File: config.mk
export PLATFORM = ihp-sg13g2
export DESIGN_NAME = mem_fu_sequencer
export DESIGN_NICKNAME = d
export VERILOG_FILES = /design/src/rtl/mem_fu_sequencer_pkg.sv /design/src/rtl/mem_fu_sequencer_ls_data_align.sv /design/src/rtl/mem_fu_sequencer.sv
export SDC_FILE = /design/constraint.sdc
export NUM_CORES = 1
export LEC_CHECK = 0
export CAP_MARGIN = 20
export CORE_UTILIZATION = 41
export DETAILED_ROUTE_END_ITERATION = 8
export DONT_BUFFER_PORTS = 1
export SLEW_MARGIN = 10
export SYNTH_ARGS = -nofsm -noshare
export SYNTH_HDL_FRONTEND = slang
export SYNTH_SLANG_ARGS = --single-unit
File: constraint.sdc
create_clock -name clk -period 2.35 [get_ports clk]
set_input_delay 0 -clock clk [delete_from_list [all_inputs] [get_ports clk]]
set_output_delay 0 -clock clk [all_outputs]
set_load 0.02 [all_outputs]
File: src/rtl/mem_fu_sequencer_pkg.sv
// Shared RV32I types for the load/store path: reservation entry, CDB payload,
// memory-sequencer states and load/store funct3 encodings.
package rv32i_types;

  localparam int unsigned DATA_WIDTH = 32;
  localparam int unsigned PR_WIDTH   = 6;
  localparam int unsigned ROB_WIDTH  = 4;
  localparam int unsigned AR_WIDTH   = 5;

  // Load funct3 encodings
  localparam logic [2:0] LB  = 3'b000;
  localparam logic [2:0] LH  = 3'b001;
  localparam logic [2:0] LW  = 3'b010;
  localparam logic [2:0] LBU = 3'b100;
  localparam logic [2:0] LHU = 3'b101;
  // Store funct3 encodings
  localparam logic [2:0] SB  = 3'b000;
  localparam logic [2:0] SH  = 3'b001;
  localparam logic [2:0] SW  = 3'b010;

  typedef enum logic [1:0] {
    StIdle,
    StAccess,
    StDone,
    StDrain
  } mem_seq_state_t;

  typedef struct packed {
    logic                  ls_valid;
    logic                  is_store;
    logic [2:0]            funct3;
    logic [PR_WIDTH-1:0]   addr;      // physical source holding the base address
    logic [PR_WIDTH-1:0]   data;      // physical source holding store data
    logic [DATA_WIDTH-1:0] offset;
    logic [PR_WIDTH-1:0]   pDest;
    logic [AR_WIDTH-1:0]   archDest;
    logic [ROB_WIDTH-1:0]  rob_idx;
  } loadStoreReservationEntry_t;

  typedef struct packed {
    logic                  cdb_valid;
    logic [PR_WIDTH-1:0]   phys_reg;
    logic [AR_WIDTH-1:0]   arch_reg;
    logic [ROB_WIDTH-1:0]  rob_idx;
    logic [DATA_WIDTH-1:0] data;
  } cdb_t;

endpackage

File: src/rtl/mem_fu_sequencer_ls_data_align.sv
// Byte-lane alignment for loads/stores: masks, shifted store data,
// extended load data and misalignment detection. Purely combinational.
module ls_data_align
  import rv32i_types::*;
#(
  parameter int unsigned XLEN = 32
) (
  input  logic [2:0]      funct3,
  input  logic            is_store,
  input  logic [1:0]      b,
  input  logic [XLEN-1:0] rs2_val,
  input  logic [XLEN-1:0] rdata,
  output logic [3:0]      rmask,
  output logic [3:0]      wmask,
  output logic [XLEN-1:0] wdata,
  output logic [XLEN-1:0] load_data,
  output logic            misalign
);

  logic [3:0]      mask;
  logic [XLEN-1:0] shifted;

  // Size decode (funct3[1:0]) to byte enables and alignment check
  always_comb begin
    mask     = 4'b1111;
    misalign = 1'b0;
    unique case (funct3[1:0])
      2'b00: mask = 4'b0001 << b;
      2'b01: begin
        mask     = 4'b0011 << b;
        misalign = b[0];
      end
      default: begin
        mask     = 4'b1111;
        misalign = (b != 2'b00);
      end
    endcase
  end

  assign rmask   = is_store ? 4'b0000 : mask;
  assign wmask   = is_store ? mask : 4'b0000;
  assign wdata   = rs2_val << {b, 3'b000};
  assign shifted = rdata >> {b, 3'b000};

  // Sign/zero extension of the lane-shifted read data
  always_comb begin
    load_data = shifted;
    unique case (funct3)
      LB:      load_data = {{(XLEN-8){shifted[7]}}, shifted[7:0]};
      LH:      load_data = {{(XLEN-16){shifted[15]}}, shifted[15:0]};
      LBU:     load_data = {{(XLEN-8){1'b0}}, shifted[7:0]};
      LHU:     load_data = {{(XLEN-16){1'b0}}, shifted[15:0]};
      default: load_data = shifted;
    endcase
  end

endmodule

File: src/rtl/mem_fu_sequencer.sv
// Memory FU sequencer: one outstanding dmem access, CDB broadcast for loads,
// store completion pulse for stores, flush-aware draining.
module mem_fu_sequencer
  import rv32i_types::*;
#(
  parameter int unsigned XLEN = 32
) (
  input  logic                       clk,
  input  logic                       rst_n,
  input  loadStoreReservationEntry_t issue_entry,
  input  logic [XLEN-1:0]            rs1_val,
  input  logic [XLEN-1:0]            rs2_val,
  input  logic                       flush,
  output logic                       memory_fu_ready,
  output logic [XLEN-1:0]            dmem_addr,
  output logic [3:0]                 dmem_rmask,
  output logic [3:0]                 dmem_wmask,
  output logic [XLEN-1:0]            dmem_wdata,
  input  logic [XLEN-1:0]            dmem_rdata,
  input  logic                       dmem_resp,
  output cdb_t                       cdb_out,
  output logic                       store_done,
  output logic [ROB_WIDTH-1:0]       store_done_rob,
  output logic                       misalign
);

  mem_seq_state_t state_q, state_d;

  logic [XLEN-1:0]      ea_q, rs2_q, rdata_q;
  logic [2:0]           funct3_q;
  logic                 is_store_q, misalign_q;
  logic [PR_WIDTH-1:0]  pdest_q;
  logic [AR_WIDTH-1:0]  arch_q;
  logic [ROB_WIDTH-1:0] rob_q;

  logic [XLEN-1:0] ea_issue;
  logic            in_idle, req_active, accept, capture_rdata;
  logic [2:0]      al_funct3;
  logic            al_is_store, al_misalign;
  logic [1:0]      al_b;
  logic [XLEN-1:0] al_rs2, al_wdata, al_load_data;
  logic [3:0]      al_rmask, al_wmask;

  // Register-file source tags are consumed upstream by the regfile read
  logic unused_src_tags;
  assign unused_src_tags = ^{issue_entry.addr, issue_entry.data};

  assign ea_issue   = rs1_val + issue_entry.offset;
  assign in_idle    = (state_q == StIdle);
  assign req_active = (state_q == StAccess) || (state_q == StDrain);
  assign accept     = in_idle && issue_entry.ls_valid && !flush;
  assign capture_rdata = (state_q == StAccess) && dmem_resp && !flush;

  // Aligner sees the live issue in IDLE (for misalign detection) and the latched entry otherwise
  assign al_funct3   = in_idle ? issue_entry.funct3   : funct3_q;
  assign al_is_store = in_idle ? issue_entry.is_store : is_store_q;
  assign al_b        = in_idle ? ea_issue[1:0]        : ea_q[1:0];
  assign al_rs2      = in_idle ? rs2_val              : rs2_q;

  ls_data_align #(
    .XLEN(XLEN)
  ) u_align (
    .funct3    (al_funct3),
    .is_store  (al_is_store),
    .b         (al_b),
    .rs2_val   (al_rs2),
    .rdata     (rdata_q),
    .rmask     (al_rmask),
    .wmask     (al_wmask),
    .wdata     (al_wdata),
    .load_data (al_load_data),
    .misalign  (al_misalign)
  );

  // Next-state logic
  always_comb begin
    state_d = state_q;
    unique case (state_q)
      StIdle:   if (accept) state_d = al_misalign ? StDone : StAccess;
      StAccess: begin
        if (flush)          state_d = dmem_resp ? StIdle : StDrain;
        else if (dmem_resp) state_d = StDone;
      end
      StDone:   state_d = StIdle;
      StDrain:  if (dmem_resp) state_d = StIdle;
      default:  state_d = StIdle;
    endcase
  end

  // State register
  always_ff @(posedge clk or negedge rst_n) begin
    if (!rst_n) state_q <= StIdle;
    else        state_q <= state_d;
  end

  // Latch the issued entry on accept and the read data on a live response
  always_ff @(posedge clk or negedge rst_n) begin
    if (!rst_n) begin
      ea_q       <= '0;
      rs2_q      <= '0;
      rdata_q    <= '0;
      funct3_q   <= '0;
      is_store_q <= 1'b0;
      misalign_q <= 1'b0;
      pdest_q    <= '0;
      arch_q     <= '0;
      rob_q      <= '0;
    end else if (accept) begin
      ea_q       <= ea_issue;
      rs2_q      <= rs2_val;
      rdata_q    <= '0;
      funct3_q   <= issue_entry.funct3;
      is_store_q <= issue_entry.is_store;
      misalign_q <= al_misalign;
      pdest_q    <= issue_entry.pDest;
      arch_q     <= issue_entry.archDest;
      rob_q      <= issue_entry.rob_idx;
    end else if (capture_rdata) begin
      rdata_q    <= dmem_rdata;
    end
  end

  // Outputs: request only while ACCESS/DRAIN, completion only in DONE without flush
  always_comb begin
    memory_fu_ready = in_idle && !issue_entry.ls_valid && !flush;
    dmem_addr       = req_active ? {ea_q[XLEN-1:2], 2'b00} : '0;
    dmem_rmask      = req_active ? al_rmask : 4'b0000;
    dmem_wmask      = req_active ? al_wmask : 4'b0000;
    dmem_wdata      = req_active ? al_wdata : '0;
    cdb_out         = '0;
    store_done      = 1'b0;
    store_done_rob  = '0;
    misalign        = (state_q == StDone) && misalign_q;
    if ((state_q == StDone) && !flush) begin
      if (is_store_q) begin
        store_done     = 1'b1;
        store_done_rob = rob_q;
      end else begin
        cdb_out.cdb_valid = 1'b1;
        cdb_out.phys_reg  = pdest_q;
        cdb_out.arch_reg  = arch_q;
        cdb_out.rob_idx   = rob_q;
        cdb_out.data      = misalign_q ? '0 : al_load_data;
      end
    end
  end

endmodule

==> reports/qor.tcl, run 1 <==
set qor(status) {complete, but fails checks}
set qor(violations) {max-fanout violations, negative setup slack}
set qor(synth_cell_types) 34
set qor(clock_latency_ns) 0.36
set qor(cellPowerDensity_nw_per_um2) 570
set qor(synth_area_um2) 14600
set qor(period_share_pct) 100
set qor(worst_setup_path_end_kind) {register}
set qor(number_of_antenna_violations_at_the_first_check_in_global_routing) 0
set qor(cts_tree) {built}
set qor(rsz_0062_raised_after_global_routing) {yes}
set qor(fp.coreArea_um2) 34900
set qor(timing.max_slew.rel_slack_pct) 75.0
set qor(ys_warn_count) 1
set qor(postSynthCellCount) 1000
set qor(path_max_fanout) 5
set qor(ctsLongestPathBuffers) 3
set qor(place_ws_ns) 0.491
set qor(drive_gt1_share_pct) 7.32
set qor(fin_nets) 1440
set qor(postRouteWirelength_mm) 39.4
set qor(drt.antenna.violating_nets) 0
set qor(gp_routability_congestion) 0.581
set qor(total_power_mw) 11.1
set qor(ir_drop_worst_case_vdd_v) 0.0111
set qor(area_growth_pct) 33.2
set qor(stdcell_count) 1284
set qor(clkTransAtPathRegs_ns) 0.02
set qor(dp_hpwl_mm) 27.9
set qor(worstSetupStartpointType) {input port}
set qor(path_cells) {dlygate4sd3_1 > xnor2_1 > nor2_1 > nand3_1 > a21o_1 > and3_2 > a21oi_2 > nor3_1 > o21ai_1 > a21o_1 > o21ai_1 > dlygate4sd3_1 > xnor2_1 > dlygate4sd3_1 > o21ai_1}
set qor(grt_max_degree) 119
set qor(cell_family_with_the_largest_share_of_critical_path_delay) {buffers and inverters}
set qor(fp-row-count) 49
set qor(place.detailed.instances) 1040
set qor(synth_flop_cell) {dfrbpq_1}
set qor(vias_per_cell) 6.35
set qor(worst_ep_arrival_time_ns) 2.58
set qor(tightestPinTransition_ns) 0.628
set qor(timing.final.crit_period_ns) 2.36
set qor(cts_sinks) 118
set qor(max_cap_viol) 0
set qor(htree_levels) 5
set qor(timing.critical_path.slowest_cell_delay_ns) 0.43
set qor(final.setup_skew_ns) 0.00476
set qor(timing_max_transition_violations_final) 0
set qor(ys_seq_area_share_pct) 39.7
set qor(final-setup-viol-count) 1
set qor(fin_hold_ws_ns) 0.0365
set qor(syn_area_per_cell_um2) 14.6
set qor(dieArea_um2) 49900
set qor(drc) 0
set qor(critical-path-slowest-cell) {dlygate4sd3_1}
set qor(worstPathBufferInverterCount) 3
set qor(synth-seq-cells) 118
set qor(grt_first_pass_wirelength_mm) 59.4
set qor(via_count) 8152
set qor(worst-setup-path-type) {input port to register}
set qor(io_buffers) 0
set qor(insertedDiodeCount) 0
set qor(design.portCount) 291
set qor(p_leak_nw) 1130
set qor(min-delay-path-class) {input port to register}
set qor(globalRouteTotalUtil_pct) 10.2
set qor(grt_overflow) 0
set qor(drv_fanout) 3
set qor(post_drt_wl_per_cell_um) 30.7
set qor(n_tap_cell) 0
set qor(worst_ep_required_time_ns) 2.58
set qor(drt_iter0_markers) 529
set qor(grt_pass1_vias) 8127
set qor(fin_worst_setup_slack_ns) -0.00685
set qor(cts_buffers) 49
set qor(die_w_um) 223
set qor(cts_root_buffer) {buf_8}
set qor(timing.final.hold_violations) 0
set qor(drt-pass1-iter-count) 5
set qor(timing.fmax_ghz) 0.424
set qor(starting_utilization_of_the_core_area_pct) 41.8
set qor(height_of_the_die_um) 223
==> worst paths after layout <==
check                      cells after the start              startpoint                 endpoint  slack [ns]
max                                           15             rs1_val[11]     ea_q[16]$_DFFE_PN0P_      -0.007
min                                            6              rs1_val[6]      ea_q[7]$_DFFE_PN0P_        0.04
max reg2reg                                   10  state_q[0]$_DFFE_PN0P_     ea_q[26]$_DFFE_PN0P_        0.18
min reg2reg                                    2    ea_q[28]$_DFFE_PN0P_     ea_q[28]$_DFFE_PN0P_        0.28
max in group asynchronous                      4                   rst_n      ea_q[9]$_DFFE_PN0P_        1.34
min in group asynchronous                      2                   rst_n  rdata_q[29]$_DFFE_PN0P_        0.32
==> registers in the layout, indices dropped and copies added (netlist names) <==
signal      count
rdata_q        32
pdest_q         6
ea_q           32
arch_q          5
misalign_q      1
state_q         2
rob_q           4
is_store_q      1
funct3_q        3
rs2_q          32
==> per-stage QoR <==
step	util [%]	cell area (um^2)	TNS, ns
finish	55.6	19400	-0.00685
global route	55.6	19400	-0.104
CTS	55.0	19200	0
detailed placement	42.4	14800	0
global placement	42.4	14800	0
floorplan	-	14600	0
==> area by class of cell <==
class                           count  area [um^2]
Clock inverter                     10         54.4
Inverter                           23          125
Clock buffer                       49         1500
Multi-Input combinational cell    780         7980
Timing Repair Buffer              302         3940
Sequential cell                   118         5780
Tie cell                            2         14.5
Fill cell                        1833        15500
==> cells in the final DEF, fill, tap and decap left out, types with 2 or more instances in the layout <==
cell	netlist	final
a22oi_1	22	22
dfrbpq_1	118	118
nand4_1	5	5
and3_1	5	4
o21ai_1	94	94
xor2_1	19	19
mux2_1	86	86
nand2_2	1	2
nand3_1	13	13
nor2b_1	3	3
nor3_1	28	28
or3_1	2	2
a21oi_1	82	81
buf_8	5	33
nand2b_1	5	5
or2_2	2	3
xnor2_1	42	42
tielo	1	2
nor2_1	107	105
a21o_1	16	16
dlygate4sd3_1	0	178
nor2_2	0	2
buf_1	58	95
inv_1	23	33
a21oi_2	2	3
nand2_1	146	145
buf_2	12	26
a221oi_1	7	7
buf_16	0	18
a21o_2	2	2
or2_1	9	8
and2_1	78	78
==> power breakdown <==
group	total [mW]	switching (mW)	internal, mW
registers	4.40	0.412	3.99
logic	3.82	2.13	1.69
clock network	2.84	0.817	2.03
total	11.1	3.36	7.70
==> synth_stat cells (22+ instances only) <==
cell	number	area share (%)
and2_1	78	4.9
o21ai_1	94	5.9
dfrbpq_1	118	40
a21oi_1	82	5.1
nor2_1	107	5.3
a22oi_1	22	1.6
buf_1	58	2.9
nor3_1	28	1.7
xnor2_1	42	4.2
mux2_1	86	11
nand2_1	146	7.3
inv_1	23	0.86
==> worst reg2reg max path, stage by stage (launching register included) <==
cell and delay (ns):
dfrbpq_1 0.22, or2_2 0.21, nor2_1 0.12, nand2_2 0.20, buf_4 0.16, buf_1 0.15
nor3_1 0.12, dlygate4sd3_1 0.40, o21ai_1 0.05, dlygate4sd3_1 0.39, nand3_1 0.03
==> routing by layer <==
layer	vias to the layer above	GRT usage, %	wire length (um)
Metal5	-	0	2
Metal4	2	0.235	1380
Metal3	215	15.9	17400
Metal2	3919	25.8	20600
Metal1	4016	-	-
==> logic make-up after synthesis <==
group / count (synthesis) / share of synthesized area (%)
other: 1 / 0.0498
multiplexers: 86 / 10.7
buffers and inverters: 101 / 5.61
flip-flops: 118 / 39.7
AO/OA/AOI/OAI: 225 / 15.1
XOR/XNOR: 61 / 6.08
AND/OR/NAND/NOR: 408 / 22.8
==> timing repair <==
| action | CTS | global route |
|---|---|---|
| endpoints found under the setup margin | 0 | 21 |
| setup buffers | 0 | 5 |
| gates resized for setup | 0 | 6 |
| hold buffers | 174 | 6 |
| hold endpoints to repair | 235 | 89 |
Power figures use the tool's default switching activity.
==> run 2: changes to the inputs <==
--- a/config.mk
+++ b/config.mk
@@ -9,6 +9,7 @@
 export CORE_UTILIZATION = 41
 export DETAILED_ROUTE_END_ITERATION = 8
 export DONT_BUFFER_PORTS = 1
+export PLACE_DENSITY = 0.64
 export SLEW_MARGIN = 10
 export SYNTH_ARGS = -nofsm -noshare
 export SYNTH_HDL_FRONTEND = slang
==> reports/qor.tcl, run 2 (synthesized netlist as in run 1, its figures left out) <==
set qor(multi_input_area_um2) 7970 ;# was 7980 um^2
set qor(timing_max_transition_violations_final) 0 ;# unchanged
set qor(totalNegativeSetupSlack_ns) 0 ;# was -0.00685 ns
set qor(fin_worst_setup_slack_ns) 0.136 ;# was -0.00685 ns
set qor(cellPowerDensity_nw_per_um2) 568 ;# was 570 nW/um^2
set qor(cts_sinks) 118 ;# unchanged
set qor(reg_top3) {ea_q x32, rdata_q x32, rs2_q x32} ;# unchanged
set qor(insertedDiodeCount) 0 ;# unchanged
set qor(cts_root_buffer) {buf_8} ;# unchanged
set qor(io_buffers) 0 ;# unchanged
set qor(final_common_cell) {dlygate4sd3_1} ;# unchanged
set qor(fp.coreArea_um2) 34900 ;# unchanged
set qor(fp-row-count) 49 ;# unchanged
set qor(vias_per_cell) 6.24 ;# was 6.35
set qor(number_of_antenna_violations_at_the_first_check_in_global_routing) 0 ;# unchanged
set qor(gp_routability_congestion) 0.579 ;# was 0.581
set qor(min-delay-path-class) {input port to register} ;# unchanged
set qor(drt-pass1-iter-count) 5 ;# unchanged
set qor(ir_drop_worst_case_vdd_v) 0.0167 ;# was 0.0111 V
set qor(timing.fmax_ghz) 0.452 ;# was 0.424 GHz
set qor(postRouteWirelength_mm) 40.0 ;# was 39.4 mm
set qor(max_cap_viol) 0 ;# unchanged
set qor(grt_first_pass_wirelength_mm) 59.6 ;# was 59.4 mm
set qor(rsz_0062_raised_after_global_routing) {yes} ;# unchanged
set qor(drc) 0 ;# unchanged
set qor(timing.final.hold_violations) 0 ;# unchanged
set qor(cts_buffers) 49 ;# unchanged
set qor(globalRouteTotalUtil_pct) 10.3 ;# was 10.2%
set qor(layout.area.seq_um2) 5780 ;# unchanged
set qor(final.setup_skew_ns) 0.0230 ;# was 0.00476 ns
set qor(dp_hpwl_mm) 27.9 ;# about the same
set qor(status) {complete, but fails checks} ;# unchanged
set qor(post_drt_wl_per_cell_um) 30.9 ;# was 30.7 um
set qor(final-setup-viol-count) 0 ;# was 1
set qor(worst_setup_path_end_kind) {register} ;# unchanged
set qor(fin_nets) 1450 ;# was 1440
set qor(timing.final.crit_period_ns) 2.21 ;# was 2.36 ns
set qor(p_leak_nw) 1120 ;# was 1130 nW
set qor(clock_latency_ns) 0.38 ;# was 0.36 ns
set qor(drv_fanout) 4 ;# was 3
set qor(die_w_um) 223 ;# unchanged
set qor(instance_area_after_placement_um2) 14800 ;# about the same
set qor(n_tap_cell) 0 ;# unchanged
set qor(starting_utilization_of_the_core_area_pct) 41.8 ;# unchanged
set qor(place_ws_ns) 0.460 ;# was 0.491 ns
set qor(period_share_pct) 94.2 ;# was 100%
set qor(drt.antenna.violating_nets) 0 ;# unchanged
set qor(grt_max_degree) 119 ;# unchanged
set qor(clkTransAtPathRegs_ns) 0.03 ;# was 0.02 ns
set qor(htree_levels) 5 ;# unchanged
set qor(timing.max_slew.rel_slack_pct) 69.7 ;# was 75.0%
set qor(tightestPinTransition_ns) 0.759 ;# was 0.628 ns
set qor(postLayoutCellArea_um2) 19500 ;# was 19400 um^2
set qor(via_count) 8078 ;# was 8152
set qor(worst-setup-path-type) {register to register} ;# was input port to register
set qor(worst_ep_required_time_ns) 2.59 ;# was 2.58 ns
set qor(path_max_fanout) 8 ;# was 5
set qor(fin_hold_ws_ns) 0.0489 ;# was 0.0365 ns
set qor(most-common-layout-cells) {dlygate4sd3_1, nand2_1, dfrbpq_1} ;# unchanged
set qor(grt_pass1_vias) 8051 ;# was 8127
set qor(height_of_the_die_um) 223 ;# unchanged
set qor(violations) {max-fanout violations} ;# was max-fanout violations, negative setup slack
set qor(cts_tree) {built} ;# unchanged
set qor(dieArea_um2) 49900 ;# unchanged
set qor(area_growth_pct) 34.2 ;# was 33.2%
set qor(grt_overflow) 0 ;# unchanged
set qor(design.portCount) 291 ;# unchanged
set qor(drt_iter0_markers) 493 ;# was 529
set qor(worstSetupStartpointType) {register} ;# was input port
set qor(drive_gt1_share_pct) 7.96 ;# was 7.32%
set qor(ctsLongestPathBuffers) 3 ;# unchanged
set qor(fillerInstances) 1849 ;# was 1833
set qor(worst_ep_arrival_time_ns) 2.46 ;# was 2.58 ns
## run 2: cell count changes in the layout (fill, tap and decap cells not counted), sizes merged
cell         before  now
dlygate4sd3     178  184
buf             173  177
## run 2: path summary, 6_finish.rpt
check,start,to,slack [ns],cells after the start
worst max-delay path,state_q[0]$_DFFE_PN0P_,ea_q[26]$_DFFE_PN0P_,0.14,10
worst min-delay path,issue_entry[31],ea_q[17]$_DFFE_PN0P_,0.05,5
worst max register to register,state_q[0]$_DFFE_PN0P_,ea_q[26]$_DFFE_PN0P_,0.14,10
worst min register to register,ea_q[27]$_DFFE_PN0P_,ea_q[27]$_DFFE_PN0P_,0.28,2
max in group asynchronous,rst_n,rdata_q[11]$_DFFE_PN0P_,0.80,4
min in group asynchronous,rst_n,rob_q[1]$_DFFE_PN0P_,0.34,2
## run 2: report_power, final
group          total (mW)  switching [mW]  internal, mW
sequential           4.40           0.416          3.99
clock                2.86           0.834          2.03
combinational        3.83            2.12          1.71
## run 2: metrics by stage
stage	power (mW)	utilization, %	instances
after floorplan	6.89	-	1001
after global placement	7.72	42.6	1043
after detailed placement	7.77	42.6	1043
after CTS	11.0	55.2	1277
after global routing	11.7	56.1	1294
final	11.1	56.1	1294
## run 2: cell type report
cell class / count / area share [%]
clock inverter: 10 / 0.278
inverter: 23 / 0.640
tie: 2 / 0.0743
timing repair buffer: 312 / 21.0
multi-input combinational: 780 / 40.8
sequential: 118 / 29.6
clock buffer: 49 / 7.69
## run 2: worst max-delay path: stages, from the launching register on
cell and delay (ns):
dfrbpq_1 0.23, or2_2 0.22, buf_1 0.15, nor2_1 0.11, nand2_2 0.18, buf_1 0.18, nor3_1 0.12, dlygate4sd3_1 0.41
o21ai_1 0.05, dlygate4sd3_1 0.39, nand3_1 0.03
## run 2: layer usage
metal   global-route usage [%]  vias to the layer above  wire (um)
Metal1                       -                     4034          -
Metal4                   0.174                        0       1200
Metal3                    15.9                      207      17400
Metal5                       0                        -          0
Metal2                    26.2                     3837      21300
## run 2: what timing repair did
action,in CTS,in global routing
gates resized for setup,0,5
setup endpoints to repair,0,18
hold buffers,175,11
endpoints found under the hold margin,235,80
setup buffers,0,6
==> run 3: changes to the inputs <==
--- a/config.mk
+++ b/config.mk
@@ -9,7 +9,7 @@
 export CORE_UTILIZATION = 41
 export DETAILED_ROUTE_END_ITERATION = 8
 export DONT_BUFFER_PORTS = 1
-export PLACE_DENSITY = 0.64
+export PLACE_DENSITY = 0.67
 export SLEW_MARGIN = 10
 export SYNTH_ARGS = -nofsm -noshare
 export SYNTH_HDL_FRONTEND = slang
==> constraint.sdc (replaced) <==
create_clock -name clk -period 2 [get_ports clk]
set_input_delay 0 -clock clk [delete_from_list [all_inputs] [get_ports clk]]
set_output_delay 0 -clock clk [all_outputs]
set_load 0.02 [all_outputs]
==> reports/qor.tcl, run 3 (synthesized netlist as in run 1, its figures left out) <==
set qor(drive_gt1_share_pct) 12.9 ;# was 7.96%
set qor(drt.antenna.violating_nets) 0 ;# unchanged
set qor(final.setup_skew_ns) 0.0155 ;# was 0.0230 ns
set qor(dieArea_um2) 49900 ;# unchanged
set qor(critical-path-slowest-cell) {o21ai_1} ;# was dlygate4sd3_1
set qor(status) {complete, but fails checks} ;# unchanged
set qor(ir_drop_worst_case_vdd_v) 0.0131 ;# was 0.0167 V
set qor(r2r-start) {state_q[0]$_DFFE_PN0P_} ;# unchanged
set qor(worstSetupStartpointType) {input port} ;# was register
set qor(timing.max_slew.rel_slack_pct) 81.2 ;# was 69.7%
set qor(timing.final.crit_period_ns) 1.99
set qor(cell_family_with_the_largest_share_of_critical_path_delay) {buffers and inverters} ;# unchanged
set qor(starting_utilization_of_the_core_area_pct) 41.8 ;# unchanged
set qor(htree_levels) 5 ;# unchanged
set qor(height_of_the_die_um) 223 ;# unchanged
set qor(worst-setup-path-type) {input port to register} ;# was register to register
set qor(drt_iter0_markers) 621 ;# was 493
set qor(fillerInstances) 1767 ;# was 1849
set qor(max_cap_viol) 0 ;# unchanged
set qor(worst_ep_required_time_ns) 2.23 ;# was 2.59 ns
set qor(area_growth_pct) 39.3 ;# was 34.2%
set qor(ctsLongestPathBuffers) 3 ;# unchanged
set qor(n_tap_cell) 0 ;# unchanged
set qor(postLayoutCellArea_um2) 20300 ;# was 19500 um^2
set qor(vias_per_cell) 6.33 ;# was 6.24
set qor(layout.area.seq_um2) 5790 ;# was 5780 um^2
set qor(wirelength_metal2_mm) 22.3 ;# was 21.3 mm
set qor(cellPowerDensity_nw_per_um2) 664 ;# was 568 nW/um^2
set qor(worst_ep_arrival_time_ns) 2.22 ;# was 2.46 ns
set qor(instance_area_after_placement_um2) 15200 ;# was 14800 um^2
set qor(final-setup-viol-count) 0 ;# unchanged
set qor(clock_latency_ns) 0.37 ;# was 0.38 ns
set qor(design.portCount) 291 ;# unchanged
set qor(grt_first_pass_wirelength_mm) 62.0 ;# was 59.6 mm
set qor(highest_layer) {Metal5} ;# was Metal4
set qor(grt_overflow) 0 ;# unchanged
set qor(gp_routability_congestion) 0.581 ;# was 0.579
set qor(timing.fmax_ghz) 0.502
set qor(insertedDiodeCount) 0 ;# unchanged
set qor(clkTransAtPathRegs_ns) 0.03 ;# about the same
set qor(drv_fanout) 3 ;# was 4
set qor(cts_root_buffer) {buf_8} ;# unchanged
set qor(multi_input_area_um2) 8080 ;# was 7970 um^2
set qor(min-delay-path-class) {input port to register} ;# unchanged
set qor(tightestPinTransition_ns) 0.471 ;# was 0.759 ns
set qor(drc) 0 ;# unchanged
set qor(timing.critical_path.slowest_cell_delay_ns) 0.18 ;# was 0.41 ns
set qor(postRouteWirelength_mm) 42.2 ;# was 40.0 mm
set qor(cts_sinks) 118 ;# unchanged
set qor(path_max_fanout) 3 ;# was 8
set qor(fp.coreArea_um2) 34900 ;# unchanged
set qor(worst_setup_path_end_kind) {register} ;# unchanged
set qor(worstPathBufferInverterCount) 21 ;# was 4
set qor(number_of_antenna_violations_at_the_first_check_in_global_routing) 0 ;# unchanged
set qor(timing.rr.end) {is_store_q$_DFFE_PN0P_} ;# was ea_q[26]$_DFFE_PN0P_
set qor(fin_nets) 1497 ;# was 1450
set qor(timing.hold.worst.start) {rs1_val[26]} ;# was issue_entry[31]
set qor(post_drt_wl_per_cell_um) 31.5 ;# was 30.9 um
set qor(fp-row-count) 49 ;# unchanged
set qor(violations) {max-fanout violations} ;# unchanged
set qor(p_leak_nw) 1100 ;# was 1120 nW
set qor(metal3_length_mm) 18.0 ;# was 17.4 mm
set qor(holdPathStages) 4 ;# was 5
set qor(io_buffers) 0 ;# unchanged
set qor(drt-pass1-iter-count) 5 ;# unchanged
set qor(fin_hold_ws_ns) 0.0214 ;# was 0.0489 ns
set qor(ff2ff_path_depth) 8 ;# was 10
set qor(min_delay_worst_endpoint) {ea_q[26]$_DFFE_PN0P_} ;# was ea_q[17]$_DFFE_PN0P_
set qor(die_w_um) 223 ;# unchanged
set qor(grt_max_degree) 119 ;# unchanged
set qor(grt_pass1_vias) 8345 ;# was 8051
set qor(reg_top3) {ea_q x32, rdata_q x32, rs2_q x32} ;# unchanged
set qor(timing_max_transition_violations_final) 0 ;# unchanged
set qor(cts_tree) {built} ;# unchanged
set qor(critical-path-top-cell-by-count) {buf_1}
set qor(globalRouteTotalUtil_pct) 10.7 ;# was 10.3%
set qor(cts_buffers) 49 ;# unchanged
set qor(metal4WireLength_mm) 1.95 ;# was 1.20 mm
set qor(via_count) 8486 ;# was 8078
set qor(dp_hpwl_mm) 28.0 ;# was 27.9 mm
set qor(most-common-layout-cells) {dlygate4sd3_1, nand2_1, dfrbpq_1} ;# unchanged
set qor(total_power_mw) 13.5 ;# was 11.1 mW
set qor(period_share_pct) 99.6
set qor(final_common_cell) {dlygate4sd3_1} ;# unchanged
set qor(regToRegSetupSlack_ns) 0.11 ;# was 0.14 ns
set qor(timing.final.hold_violations) 0 ;# unchanged
-- run 3: worst max-delay path by stage --
stage,startpoint,to,cells after the start
finish,rs1_val[0],ea_q[4]$_DFFE_PN0P_,26
global route,rs1_val[0],ea_q[4]$_DFFE_PN0P_,26
CTS,state_q[0]$_DFFE_PN0P_,cdb_out[27],13
detailed placement,rs1_val[0],ea_q[31]$_DFFE_PN0P_,13
global placement,rs1_val[0],ea_q[22]$_DFFE_PN0P_,13
floorplan,rs1_val[0],ea_q[22]$_DFFE_PN0P_,14
-- run 3: report_power, final --
group / switching (mW) / internal [mW]
logic: 2.64 / 2.27
clock network: 0.982 / 2.38
registers: 0.503 / 4.69
-- run 3: worst reg2reg max path: cells and delay by family, from the launching register on --
kind,cells,stage delay (ns)
AO/OA/AOI/OAI,1,0.05
buffers and inverters,3,0.92
flip-flops,1,0.20
AND/OR/NAND/NOR,4,0.60
-- run 3: cell type report --
cell class / instances / area share, %
repair buffers: 359 / 23.2
tie cells: 2 / 0.0716
clock inverters: 10 / 0.268
flip-flops and latches: 118 / 28.5
multi-input cells: 780 / 39.9
clock buffers: 49 / 7.42
inverters: 23 / 0.617
-- run 3: through the flow --
| step | util, % | TNS, ns | worst slack [ns] | std cells |
|---|---|---|---|---|
| floorplan | - | 0 | 0.417 | 1001 |
| global placement | 43.5 | 0 | 0.172 | 1062 |
| detailed placement | 43.5 | 0 | 0.146 | 1062 |
| CTS | 56.3 | 0 | 0.0125 | 1298 |
| global route | 58.2 | -0.350 | -0.224 | 1341 |
| finish | 58.2 | 0 | 0.00765 | 1341 |
-- run 3: repair_timing --
| action | CTS | global route |
|---|---|---|
| setup buffers | 3 | 39 |
| gates resized for setup | 7 | 48 |
| endpoints found under the hold margin | 235 | 65 |
| hold buffers | 174 | 4 |
| pin swaps | 2 | 13 |
| setup endpoints to repair | 37 | 47 |
-- run 3: metal layers --
| metal | up-vias | global-route usage (%) |
|---|---|---|
| Metal2 | 4043 | 27.1 |
| Metal4 | 2 | 0.391 |
| Metal5 | - | 0 |
| Metal1 | 4131 | - |
| Metal3 | 310 | 16.3 |
